`src/rtl/gpu_launch_sched.sv`:
```
// gpu_launch_sched: queues GEMM-style launch descriptors and hands them to a
// single compute core one at a time (launch pulse, wait for busy, wait for done).
// Optional watchdog built only when GPU_LAUNCH_TIMEOUT_EN is defined; without it
// err_timeout is tied low and tmo_limit is ignored.
module gpu_launch_sched #(
  parameter int QDEPTH = 4,
  parameter int QAW    = 2,
  parameter int TMO_W  = 16
) (
  input  logic             clk,
  input  logic             rst,
  input  logic             job_valid,
  output logic             job_ready,
  input  logic [31:0]      job_a_base,
  input  logic [31:0]      job_b_base,
  input  logic [31:0]      job_c_base,
  input  logic [31:0]      job_n_words,
  output logic [31:0]      core_a_base,
  output logic [31:0]      core_b_base,
  output logic [31:0]      core_c_base,
  output logic [31:0]      core_n_words,
  output logic             core_start,
  input  logic             core_busy,
  input  logic             core_done,
  input  logic             abort,
  input  logic [TMO_W-1:0] tmo_limit,
  output logic             sched_busy,
  output logic [QAW:0]     q_count,
  output logic [15:0]      jobs_done,
  output logic             err_timeout
);

  typedef enum logic [1:0] {IDLE, LAUNCH, WAIT_BUSY, RUN} state_t;

  state_t state;
  state_t state_nxt;

  logic [31:0] mem_a [QDEPTH];
  logic [31:0] mem_b [QDEPTH];
  logic [31:0] mem_c [QDEPTH];
  logic [31:0] mem_n [QDEPTH];

  logic [QAW-1:0] wr_ptr;
  logic [QAW-1:0] rd_ptr;
  logic [QAW:0]   count;
  logic           full;
  logic           push;
  logic           pop;
  logic           timeout;
  logic           job_finish;

  // abort blocks both the push and the pop so a flush really empties the queue
  assign full       = (count == (QAW+1)'(QDEPTH));
  assign job_ready  = !full && !abort;
  assign push       = job_valid && job_ready;
  assign pop        = (state == IDLE) && (count != '0) && !abort;
  assign q_count    = count;
  assign sched_busy = (state != IDLE);
  assign core_start = (state == LAUNCH) && !abort;
  assign job_finish = (state == RUN) && !abort && !timeout && !core_busy && core_done;

  // Descriptor storage; contents are only meaningful between the pointers
  always_ff @(posedge clk) begin
    if (push) begin
      mem_a[wr_ptr] <= job_a_base;
      mem_b[wr_ptr] <= job_b_base;
      mem_c[wr_ptr] <= job_c_base;
      mem_n[wr_ptr] <= job_n_words;
    end
  end

  // Queue pointers and occupancy; pointers wrap naturally at QDEPTH
  always_ff @(posedge clk) begin
    if (rst || abort) begin
      wr_ptr <= '0;
      rd_ptr <= '0;
      count  <= '0;
    end else begin
      if (push) wr_ptr <= wr_ptr + QAW'(1);
      if (pop)  rd_ptr <= rd_ptr + QAW'(1);
      case ({push, pop})
        2'b10:   count <= count + (QAW+1)'(1);
        2'b01:   count <= count - (QAW+1)'(1);
        default: count <= count;
      endcase
    end
  end

  // Launch sequencer state register
  always_ff @(posedge clk) begin
    if (rst) state <= IDLE;
    else     state <= state_nxt;
  end

  // Next-state logic: abort wins everywhere, watchdog beats a late done
  always_comb begin
    state_nxt = state;
    if (abort) begin
      state_nxt = IDLE;
    end else begin
      case (state)
        IDLE:      if (count != '0) state_nxt = LAUNCH;
        LAUNCH:    state_nxt = WAIT_BUSY;
        WAIT_BUSY: begin
          if (timeout)        state_nxt = IDLE;
          else if (core_busy) state_nxt = RUN;
        end
        RUN:       if (timeout || (!core_busy && core_done)) state_nxt = IDLE;
        default:   state_nxt = IDLE;
      endcase
    end
  end

  // Active descriptor presented to the core, held from one pop to the next
  always_ff @(posedge clk) begin
    if (rst) begin
      core_a_base  <= '0;
      core_b_base  <= '0;
      core_c_base  <= '0;
      core_n_words <= '0;
    end else if (pop) begin
      core_a_base  <= mem_a[rd_ptr];
      core_b_base  <= mem_b[rd_ptr];
      core_c_base  <= mem_c[rd_ptr];
      core_n_words <= mem_n[rd_ptr];
    end
  end

  // Completed-job counter, wraps at 16 bits
  always_ff @(posedge clk) begin
    if (rst)             jobs_done <= '0;
    else if (job_finish) jobs_done <= jobs_done + 16'd1;
  end

`ifdef GPU_LAUNCH_TIMEOUT_EN
  logic [TMO_W-1:0] wd_cnt;
  logic [TMO_W:0]   wd_next;
  logic             in_wait;
  logic             err_q;

  // timeout fires in the cycle that would be the tmo_limit-th spent waiting
  assign in_wait     = (state == WAIT_BUSY) || (state == RUN);
  assign wd_next     = {1'b0, wd_cnt} + (TMO_W+1)'(1);
  assign timeout     = in_wait && (tmo_limit != '0) && (wd_next >= {1'b0, tmo_limit});
  assign err_timeout = err_q;

  // Watchdog counter, restarted whenever a new job is popped for launch
  always_ff @(posedge clk) begin
    if (rst)          wd_cnt <= '0;
    else if (pop)     wd_cnt <= '0;
    else if (in_wait) wd_cnt <= wd_next[TMO_W-1:0];
  end

  // Sticky timeout flag, cleared only by reset
  always_ff @(posedge clk) begin
    if (rst)                    err_q <= 1'b0;
    else if (timeout && !abort) err_q <= 1'b1;
  end
`else
  logic unused_tmo;

  assign timeout     = 1'b0;
  assign err_timeout = 1'b0;
  assign unused_tmo  = ^tmo_limit;
`endif

endmodule

```
`config.mk`:
```
export PLATFORM = ihp-sg13g2
export DESIGN_NAME = gpu_launch_sched
export DESIGN_NICKNAME = d
export VERILOG_FILES = /design/src/rtl/gpu_launch_sched.sv
export SDC_FILE = /design/constraint.sdc
export NUM_CORES = 1
export LEC_CHECK = 0
export CAP_MARGIN = 20
export CORE_MARGIN = 30
export CORE_UTILIZATION = 45
export CTS_BUF_LIST = sg13g2_buf_4
export CTS_CLUSTER_SIZE = 4
export DETAILED_ROUTE_END_ITERATION = 16
export DONT_BUFFER_PORTS = 1
export GPL_ROUTABILITY_DRIVEN = 0
export PLACE_DENSITY = 0.72
export SLEW_MARGIN = 20
export SYNTH_ARGS = -nofsm -noshare
export SYNTH_HDL_FRONTEND = slang
export SYNTH_SLANG_ARGS = --single-unit
```
`constraint.sdc`:
```
create_clock -name clk -period 1.15 [get_ports clk]
set_input_delay 0.1725 -clock clk [delete_from_list [all_inputs] [get_ports clk]]
set_output_delay 0.1725 -clock clk [all_outputs]
set_load 0.05 [all_outputs]
```
==> flow_metrics.tcl, run 1 <==
set metrics [dict create \
    status "finished, violations left" \
    violations "negative hold slack, max-fanout violations, negative setup slack" \
    r2r_end "rd_ptr[1]$_SDFFE_PP0P_" \
    hp-class "input port to flip-flop" \
    cp_slowest_cell "dfrbpq_2" \
    rows 91 \
    die-area_um2 165000 \
    max_stage_delay_ns 0.21 \
    synth_area_um2 54100 \
    cts.sinks 665 \
    ctsRootBufferMaster "buf_4" \
    crit_top_cell "buf_8" \
    cts_htree_levels 5 \
    grt_remaining_overflow 0 \
    fin_crit_ns 1.36 \
    synth.most_common_cell "dfrbpq_1" \
    core-area_um2 119000 \
    synth.avg_cell_area_um2 27.3 \
    tritoncts "built" \
    crit_chain "buf_8 > nand2b_2 > buf_8 > nor2_2 > buf_8" \
    clock_latency_ns 0.62 \
    critPathRequiredTime_ns 0.98 \
    tap_cells 0 \
    numCtsBuffers 216 \
    fin_nets 3359 \
    drv_slew 0 \
    portBuffers 0 \
    synth_common_cells "665 x dfrbpq_1, 518 x mux2_1, 261 x nand2_1" \
    synth_top_area_share_pct 60.2 \
    grt_pass1_wl_um 164000 \
    holdPathStages 1 \
    worst_ir_drop_vdd_mv 25.3 \
    drtIter0Drc 794 \
    path_delay_family "buffers and inverters" \
    yosys_warnings 1 \
    fin_skew_ns 0.0300 \
    initial_utilization_pct 45.4 \
    r2r_slack_ns -0.21 \
    io_pins 301 \
    drt-vias-per-instance 5.71 \
    total_leakage_power_nw 3650 \
    detail-route-antenna-nets 0 \
    finalHoldViolCount 140 \
    worst-path-buf-inv 3 \
    critPathArrivalTime_ns 1.19 \
    metal2Wirelength_um 61100 \
    metal3_length_um 47800 \
    finalCritPeriodShare_pct 118 \
    routed_wl_um 110000 \
    p_per_area_nw_per_um2 726 \
    net-switching-power_mw 8.33 \
    die_height_um 407 \
    grt_max_degree 151 \
    p_int_mw 43.4 \
    relSlewSlack_pct 88.5 \
    startpoint_type "flip-flop" \
    drv_fanout 1 \
    synth_seq_area_share_pct 60.2 \
    ys_ff_latch 665 \
    synthFlopType "dfrbpq_1" \
    hpwl_um 78600 \
    firstDrtPassIters 5 \
    synthCells 1979 \
    place_area_um2 60800 \
    top_layer_used "Metal5" \
    area_delta_synth_final_pct 31.7 \
    final.setup.tns_ns -55.91 \
    power_mw 51.7 \
    setup_violations 644 \
    track_usage_pct 8.52 \
    grt_pass1_vias 20562 \
    startpoint "state[0]$_SDFFE_PP0P_" \
    clkTransAtPathRegs_ns 0.04 \
    worstSetupPathType "flip-flop to output port" \
    holdWs_ns -0.346 \
    tightest_slew_ns 0.289 \
    antenna_found_initial 2 \
    num_vias 18439 \
    netlist.top_cell.by_area "dfrbpq_1" \
    combPwrFrac_pct 7.0 \
    die_x_um 407 \
    worst_setup_path_end_kind "output port" \
    hold-path-endpoint "core_c_base[8]$_SDFFE_PP0P_" \
    r2r-start "q_count[0]$_SDFFE_PP0P_" \
    grt_setup_unrepaired "true" \
    max_clock_freq_mhz 734 \
    route.metal4.wl_um 1060 \
    diodes 0 \
    cap_violations 0 \
    ys_top_cells_by_area "dfrbpq_1 60%, mux2_1 17%, mux4_1 9.0%" \
    min_from "rst" \
    drive_above_1_share_pct 25.4 \
    r2r_cells 12 \
    pwr-share-seq_pct 67.4 \
    cp_max_fo 2 \
    yosysUniqueCellTypes 36 \
    clk_path_buf_depth 4 \
    p_clk_share_pct 25.6 \
    fin_ws_ns -0.212 \
    final_area_um2 71300 \
    dp_slack_ns -0.320 \
    p_sw_share_pct 16.1 \
    wire_per_inst_um 34.1 \
    drcViolationCount 0 \
]
-- sequential cells by signal, indices dropped and copies added (netlist names) --
register and cells:
rd_ptr 2, mem_b 128, core_a_base 32, core_b_base 32, jobs_done 16, core_n_words 32
q_count 3, wr_ptr 2, core_c_base 32, state 2, mem_n 128, mem_c 128
mem_a 128
-- layer usage --
layer / track usage, % / vias to the layer above
Metal1: - / 9633
Metal3: 13.6 / 193
Metal5: 0 / -
Metal4: 0.0833 / 4
Metal2: 21.1 / 8609
-- area by class of cell --
cell class / instances / area [µm²]
inverter: 11 / 67.1
clock buffer: 223 / 3240
timing repair buffer: 508 / 10800
multi-input combinational: 1141 / 19500
sequential: 665 / 32700
fill: 5346 / 47800
clock inverter: 17 / 94.3
tie: 666 / 4830
-- cells in the final DEF (no fill, tap or decap), types with 3 or more instances in the layout --
| cell type | n |
|---|---|
| buf_4 | 245 |
| dfrbpq_1 | 615 |
| buf_2 | 38 |
| o21ai_1 | 10 |
| buf_8 | 143 |
| inv_1 | 25 |
| buf_16 | 86 |
| nand2_1 | 106 |
| nand2b_1 | 3 |
| nor2_1 | 21 |
| nand4_1 | 5 |
| nand3_1 | 7 |
| tiehi | 665 |
| dlygate4sd3_1 | 145 |
| nand2_2 | 155 |
| a21oi_2 | 91 |
| nand3b_1 | 4 |
| dfrbpq_2 | 50 |
| nor3_1 | 5 |
| nor2b_2 | 3 |
| xnor2_1 | 10 |
| mux2_1 | 518 |
| a21oi_1 | 46 |
| nor4_1 | 3 |
| buf_1 | 74 |
| or3_1 | 4 |
| mux4_1 | 128 |
| nor2b_1 | 5 |
-- worst register-to-register path, stage delays in order, from the launching register on --
cell,delay (ns)
dfrbpq_2,0.20
buf_8,0.08
buf_8,0.06
or3_1,0.09
buf_1,0.08
buf_1,0.07
buf_1,0.07
buf_1,0.07
buf_1,0.09
buf_1,0.08
nand4_1,0.14
xor2_1,0.14
nor2_1,0.08
-- kinds of logic after synthesis --
family	after synthesis	share of synthesized area (%)
DFF	665	60.2
muxes	646	26.4
and+or+nand+nor	335	4.89
buffers and inverters	171	5.66
AOI/OAI and AO/OA	149	2.52
xor gates and xnor gates	11	0.295
other	2	0.0268
-- how the worst max path moves through the flow --
stage,slack [ns],cells past startpoint,to
final,-0.21,5,core_start
after global routing,-0.35,5,job_ready
after CTS,-0.27,5,core_start
after detailed placement,-0.32,9,mem_n[1][18]$_DFFE_PP_
after global placement,-0.15,8,core_n_words[18]$_SDFFE_PP0P_
after floorplan,-0.16,8,mem_a[0][0]$_DFFE_PP_
-- power by group through the flow --
stage,registers (mW),clock network (mW),logic (mW)
global placement,35.0,0,2.75
floorplan,34.8,0,2.38
global route,35.0,14.4,3.90
finish,34.8,13.2,3.61
CTS,34.8,13.3,3.54
detailed placement,35.2,0,2.80
-- timing repair --
action,in CTS,in global routing
setup endpoints to repair,675,798
hold buffers,144,1
hold endpoints to repair,660,126
resized for setup,550,56
setup buffers,96,10
pin swaps,116,37
-- stage by stage --
| stage | utilization, % | instances |
|---|---|---|
| after CTS | 59.5 | 3223 |
| after global routing | 59.9 | 3231 |
| after floorplan | - | 2643 |
| after global placement | 51.0 | 2783 |
| final | 59.9 | 3231 |
| after detailed placement | 51.0 | 2784 |
Note: power is estimated with default switching activity, not from simulation.
==> run 2, diff against run 1 <==
--- a/config.mk
+++ b/config.mk
@@ -7,13 +7,14 @@
 export LEC_CHECK = 0
 export CAP_MARGIN = 20
 export CORE_MARGIN = 30
-export CORE_UTILIZATION = 45
+export CORE_UTILIZATION = 57
 export CTS_BUF_LIST = sg13g2_buf_4
 export CTS_CLUSTER_SIZE = 4
 export DETAILED_ROUTE_END_ITERATION = 16
 export DONT_BUFFER_PORTS = 1
 export GPL_ROUTABILITY_DRIVEN = 0
-export PLACE_DENSITY = 0.72
+export PLACE_DENSITY = 0.87
+export SKIP_LAST_GASP = 1
 export SLEW_MARGIN = 20
 export SYNTH_ARGS = -nofsm -noshare
 export SYNTH_HDL_FRONTEND = slang
==> flow_metrics.tcl, run 2 (synthesized netlist as in run 1, its figures left out) <==
set metrics [dict create \
    hpwl_um 78000 \
    routed_wl_um 146000 \
    path_delay_family "buffers and inverters" \
    final_common_cell "tiehi" \
    track_usage_pct 12.4 \
    numCtsBuffers 216 \
    max_clock_freq_mhz 631 \
    critPathArrivalTime_ns 2.05 \
    net-switching-power_mw 9.82 \
    drt-vias-per-instance 6.76 \
    clkTransAtPathRegs_ns 0.06 \
    cp.depth 12 \
    combPwrFrac_pct 7.8 \
    drv_fanout 1 \
    cts_htree_levels 5 \
    p_int_mw 43.5 \
    fin_ws_ns -0.434 \
    tap_cells 0 \
    drv_slew 0 \
    die-area_um2 135000 \
    worst-path-buf-inv 8 \
    hp-class "input port to flip-flop" \
    fin_nets 3392 \
    total_leakage_power_nw 2150 \
    drive_above_1_share_pct 25.5 \
    r2r_slack_ns -0.43 \
    status "finished, violations left" \
    cap_violations 0 \
    holdPathStages 1 \
    grt_max_degree 151 \
    r2r_cells 12 \
    metal4_usage_pct 1.42 \
    crit_end "core_c_base[11]$_SDFFE_PP0P_" \
    firstDrtPassIters 5 \
    setup_violations 682 \
    finalCritPeriodShare_pct 138 \
    drtIter0Drc 1957 \
    clk_path_buf_depth 4 \
    finalHoldViolCount 140 \
    die_height_um 368 \
    detail-route-antenna-nets 0 \
    crit_chain "buf_8 > buf_8 > buf_8 > or3_1 > nand3_1 > buf_8 > buf_8 > buf_8 > buf_16 > buf_8 > nand2_1 > a21oi_1" \
    p_sw_share_pct 18.4 \
    cp_slowest_cell "dfrbpq_2" \
    num_vias 22090 \
    pwr-share-seq_pct 65.6 \
    p_clk_share_pct 26.5 \
    relSlewSlack_pct 87.3 \
    cts.sinks 665 \
    grtUsagemetal3_pct 17.0 \
    cp_max_fo 6 \
    final.setup.tns_ns -172.43 \
    grt_remaining_overflow 0 \
    max_stage_delay_ns 0.20 \
    holdWs_ns -0.378 \
    r2r-start "q_count[0]$_SDFFE_PP0P_" \
    portBuffers 0 \
    worst_ir_drop_vdd_mv 26.1 \
    violations "negative hold slack, max-fanout violations, negative setup slack" \
    fin_skew_ns 0.0428 \
    fin_crit_ns 1.58 \
    grt_pass1_wl_um 192000 \
    drcViolationCount 0 \
    diodes 0 \
    io_pins 301 \
    initial_utilization_pct 57.4 \
    tightest_slew_ns 0.318 \
    critPathRequiredTime_ns 1.62 \
    area_delta_synth_final_pct 34.3 \
    layout_common_cells "665 x tiehi, 636 x dfrbpq_1, 518 x mux2_1" \
    r2r_end "core_c_base[11]$_SDFFE_PP0P_" \
    crit_top_cell "buf_8" \
    startpoint_type "flip-flop" \
    busiest_layer "Metal2" \
    core-area_um2 94200 \
    clock_latency_ns 0.62 \
    p_per_area_nw_per_um2 735 \
    worstSetupPathType "flip-flop to flip-flop" \
    die_x_um 368 \
    fillers 2795 \
    grt_setup_unrepaired "true" \
    use_metal2_pct 33.0 \
    worst_setup_path_end_kind "flip-flop" \
    startpoint "q_count[0]$_SDFFE_PP0P_" \
    wire_per_inst_um 44.6 \
    tritoncts "built" \
    grt_pass1_vias 21780 \
    min_from "rst" \
    antenna_found_initial 4 \
    ctsRootBufferMaster "buf_4" \
    rows 81 \
]
==> run 2: cell count changes in the layout (fill, tap and decap cells not counted), sizes merged <==
cell         change
dlygate4sd3      -1
buf             +34
inv              +5
==> run 2: worst min path at each step <==
| stage | to | slack, ns |
|---|---|---|
| after floorplan | wr_ptr[1]$_SDFFE_PP0P_ | 0.30 |
| after global placement | core_b_base[29]$_SDFFE_PP0P_ | 0.29 |
| after detailed placement | core_b_base[30]$_SDFFE_PP0P_ | 0.29 |
| after CTS | core_c_base[7]$_SDFFE_PP0P_ | -0.32 |
| after global routing | core_c_base[3]$_SDFFE_PP0P_ | -0.42 |
| final | core_c_base[3]$_SDFFE_PP0P_ | -0.38 |
==> run 2: through the flow <==
step                      cells  util [%]  setup slack [ns]  total power, mW  cell area (µm²)
after floorplan            2643         -            -0.163             37.2            59400
after global routing       3269      77.1            -0.469             54.5            72600
final                      3269      77.1            -0.434             53.4            72600
after CTS                  3237      75.4            -0.265             51.7            71000
after global placement     2774      64.1            -0.185             37.8            60400
after detailed placement   2777      64.1            -0.433             38.0            60400
==> run 2: cell type report <==
| cell class | count | area, µm² | share of cell area [%] |
|---|---|---|---|
| Clock buffer | 223 | 3240 | 4.46 |
| Timing Repair Buffer | 541 | 12100 | 16.7 |
| Sequential cell | 665 | 32600 | 44.9 |
| Tie cell | 666 | 4830 | 6.66 |
| Clock inverter | 22 | 122 | 0.167 |
| Multi-Input combinational cell | 1141 | 19600 | 27.0 |
| Inverter | 11 | 65.3 | 0.0899 |
==> run 2: repair_timing <==
action | 4_1_cts | 5_1_grt
pin swaps | 43 | 71
setup endpoints to repair | 751 | 813
hold buffers | 143 | 2
hold endpoints to repair | 655 | 118
gates resized for setup | 457 | 216
setup buffers | 73 | 36
==> run 2: layer usage <==
layer / routed length (µm) / part of all wire, %
Metal4: 13100 / 9.0
Metal3: 53700 / 37
Metal5: 125 / 0.086
Metal2: 78700 / 54
==> run 2: power by group through the flow <==
stage               Clock [mW]  Sequential, mW  Combinational (mW)
finish                    14.2            35.0                4.18
global route              15.0            35.1                4.39
CTS                       13.1            34.9                3.70
detailed placement           0            35.2                2.84
global placement             0            35.0                2.75
floorplan                    0            34.8                2.38
==> run 3, diff against run 2 <==
--- a/config.mk
+++ b/config.mk
@@ -14,6 +14,7 @@
 export DONT_BUFFER_PORTS = 1
 export GPL_ROUTABILITY_DRIVEN = 0
 export PLACE_DENSITY = 0.87
+export RECOVER_POWER = 50
 export SKIP_LAST_GASP = 1
 export SLEW_MARGIN = 20
 export SYNTH_ARGS = -nofsm -noshare
==> flow_metrics.tcl, run 3 (synthesized netlist as in run 1, its figures left out) <==
set metrics [dict create \
    status "finished, violations left" \
    violations "negative hold slack, max-fanout violations, negative setup slack" \
    drtIter0Drc 1983 \
    startpoint_type "flip-flop" \
    clock_latency_ns 0.63 \
    num_vias 22094 \
    metal4_usage_pct 1.42 \
    routed_wl_um 146000 \
    grt_remaining_overflow 0 \
    grt_pass1_wl_um 192000 \
    drcViolationCount 0 \
    max_clock_freq_mhz 628 \
    worst_setup_path_end_kind "flip-flop" \
    cap_violations 0 \
    wire_per_inst_um 44.6 \
    fin_ws_ns -0.444 \
    worstSetupPathType "flip-flop to flip-flop" \
    fin_skew_ns 0.0445 \
    core-area_um2 94200 \
    cp_max_fo 6 \
    numCtsBuffers 216 \
    die-area_um2 135000 \
    use_metal2_pct 33.0 \
    area_delta_synth_final_pct 34.2 \
    metal3_length_um 53700 \
    route.metal4.wl_um 13000 \
    portBuffers 0 \
    dp_slack_ns -0.433 \
    io_pins 301 \
    rows 81 \
    tightest_slew_ns 0.318 \
    track_usage_pct 12.4 \
    busiest_layer "Metal2" \
    cts.sinks 665 \
    finalCritPeriodShare_pct 139 \
    cts_htree_levels 5 \
    firstDrtPassIters 5 \
    fillers 2796 \
    fin_nets 3392 \
    fin_crit_ns 1.59 \
    critPathArrivalTime_ns 2.06 \
    antenna_found_initial 4 \
    detail-route-antenna-nets 0 \
    dp_cells 2777 \
    p_per_area_nw_per_um2 735 \
    ctsRootBufferMaster "buf_4" \
    worst_ir_drop_vdd_mv 26.1 \
    hp-class "input port to flip-flop" \
    finalHoldViolCount 140 \
    setup_violations 686 \
    metal2Wirelength_um 79000 \
    relSlewSlack_pct 87.3 \
    diodes 0 \
    drt-vias-per-instance 6.76 \
    die_height_um 368 \
    clkTransAtPathRegs_ns 0.06 \
    hpwl_um 78000 \
    initial_utilization_pct 57.4 \
    total_leakage_power_nw 2150 \
    grtUsagemetal3_pct 17.0 \
    grt_setup_unrepaired "true" \
    critPathRequiredTime_ns 1.62 \
    fin_util_pct 77.1 \
    final_common_cell "tiehi" \
    tritoncts "built" \
    layout_common_cells "665 x tiehi, 637 x dfrbpq_1, 518 x mux2_1" \
    die_x_um 368 \
    holdWs_ns -0.380 \
    tap_cells 0 \
    grt_max_degree 151 \
    drv_slew 0 \
    final_cells 3269 \
    final.setup.tns_ns -175.53 \
    drv_fanout 1 \
    grt_pass1_vias 21780 \
    drive_above_1_share_pct 25.5 \
    clk_path_buf_depth 4 \
]
run 3: path summary, 6_finish.rpt:
path	startpoint	endpoint	slack, ns	cells past startpoint
hold reg to reg	core_n_words[31]$_SDFFE_PP0P_	core_n_words[31]$_SDFFE_PP0P_	0.32	2
setup reg to reg	q_count[0]$_SDFFE_PP0P_	core_c_base[11]$_SDFFE_PP0P_	-0.44	12
hold / removal	rst	core_c_base[3]$_SDFFE_PP0P_	-0.38	1
setup / recovery	q_count[0]$_SDFFE_PP0P_	core_c_base[11]$_SDFFE_PP0P_	-0.44	12
run 3: repair_timing:
item | CTS | global route
pin swaps | 43 | 71
hold endpoints to repair | 655 | 118
hold buffers | 143 | 2
resized for setup | 457 | 216
setup buffers | 73 | 36
setup endpoints to repair | 751 | 813
run 3: per-layer routing:
metal   vias to the layer above  part of all wire, %
Metal1                     9696                    -
Metal3                     1274                   37
Metal2                    11100                   54
Metal4                       24                  8.9
Metal5                        -                0.080
run 3: cell type report:
| type | instances | area, µm² | share of cell area [%] |
|---|---|---|---|
| clock buffers | 223 | 3240 | 4.46 |
| clock inverters | 22 | 122 | 0.167 |
| inverters | 11 | 65.3 | 0.0900 |
| multi-input cells | 1141 | 19600 | 27.0 |
| flip-flops and latches | 665 | 32600 | 44.9 |
| tie cells | 666 | 4830 | 6.66 |
| repair buffers | 541 | 12100 | 16.7 |
run 3: power by group:
part,internal (mW),switching (mW)
sequential,33.9,1.08
combinational,2.44,1.74
clock,7.15,7.01
total,43.5,9.82
run 3: worst max-delay path, cell delays in order (launching register included):
cell and delay (ns):
dfrbpq_2 0.20, buf_8 0.08, buf_8 0.08, buf_8 0.07, or3_1 0.20, nand3_1 0.12, buf_8 0.14, buf_8 0.09
buf_8 0.07, buf_16 0.07, buf_8 0.07, nand2_1 0.07, a21oi_1 0.18
run 3: through the flow:
stage                     power [mW]  area [µm²]
after CTS                       51.7       71000
final                           53.4       72600
after global routing            54.5       72600
after global placement          37.8       60400
after detailed placement        38.0       60400
after floorplan                 37.2       59400
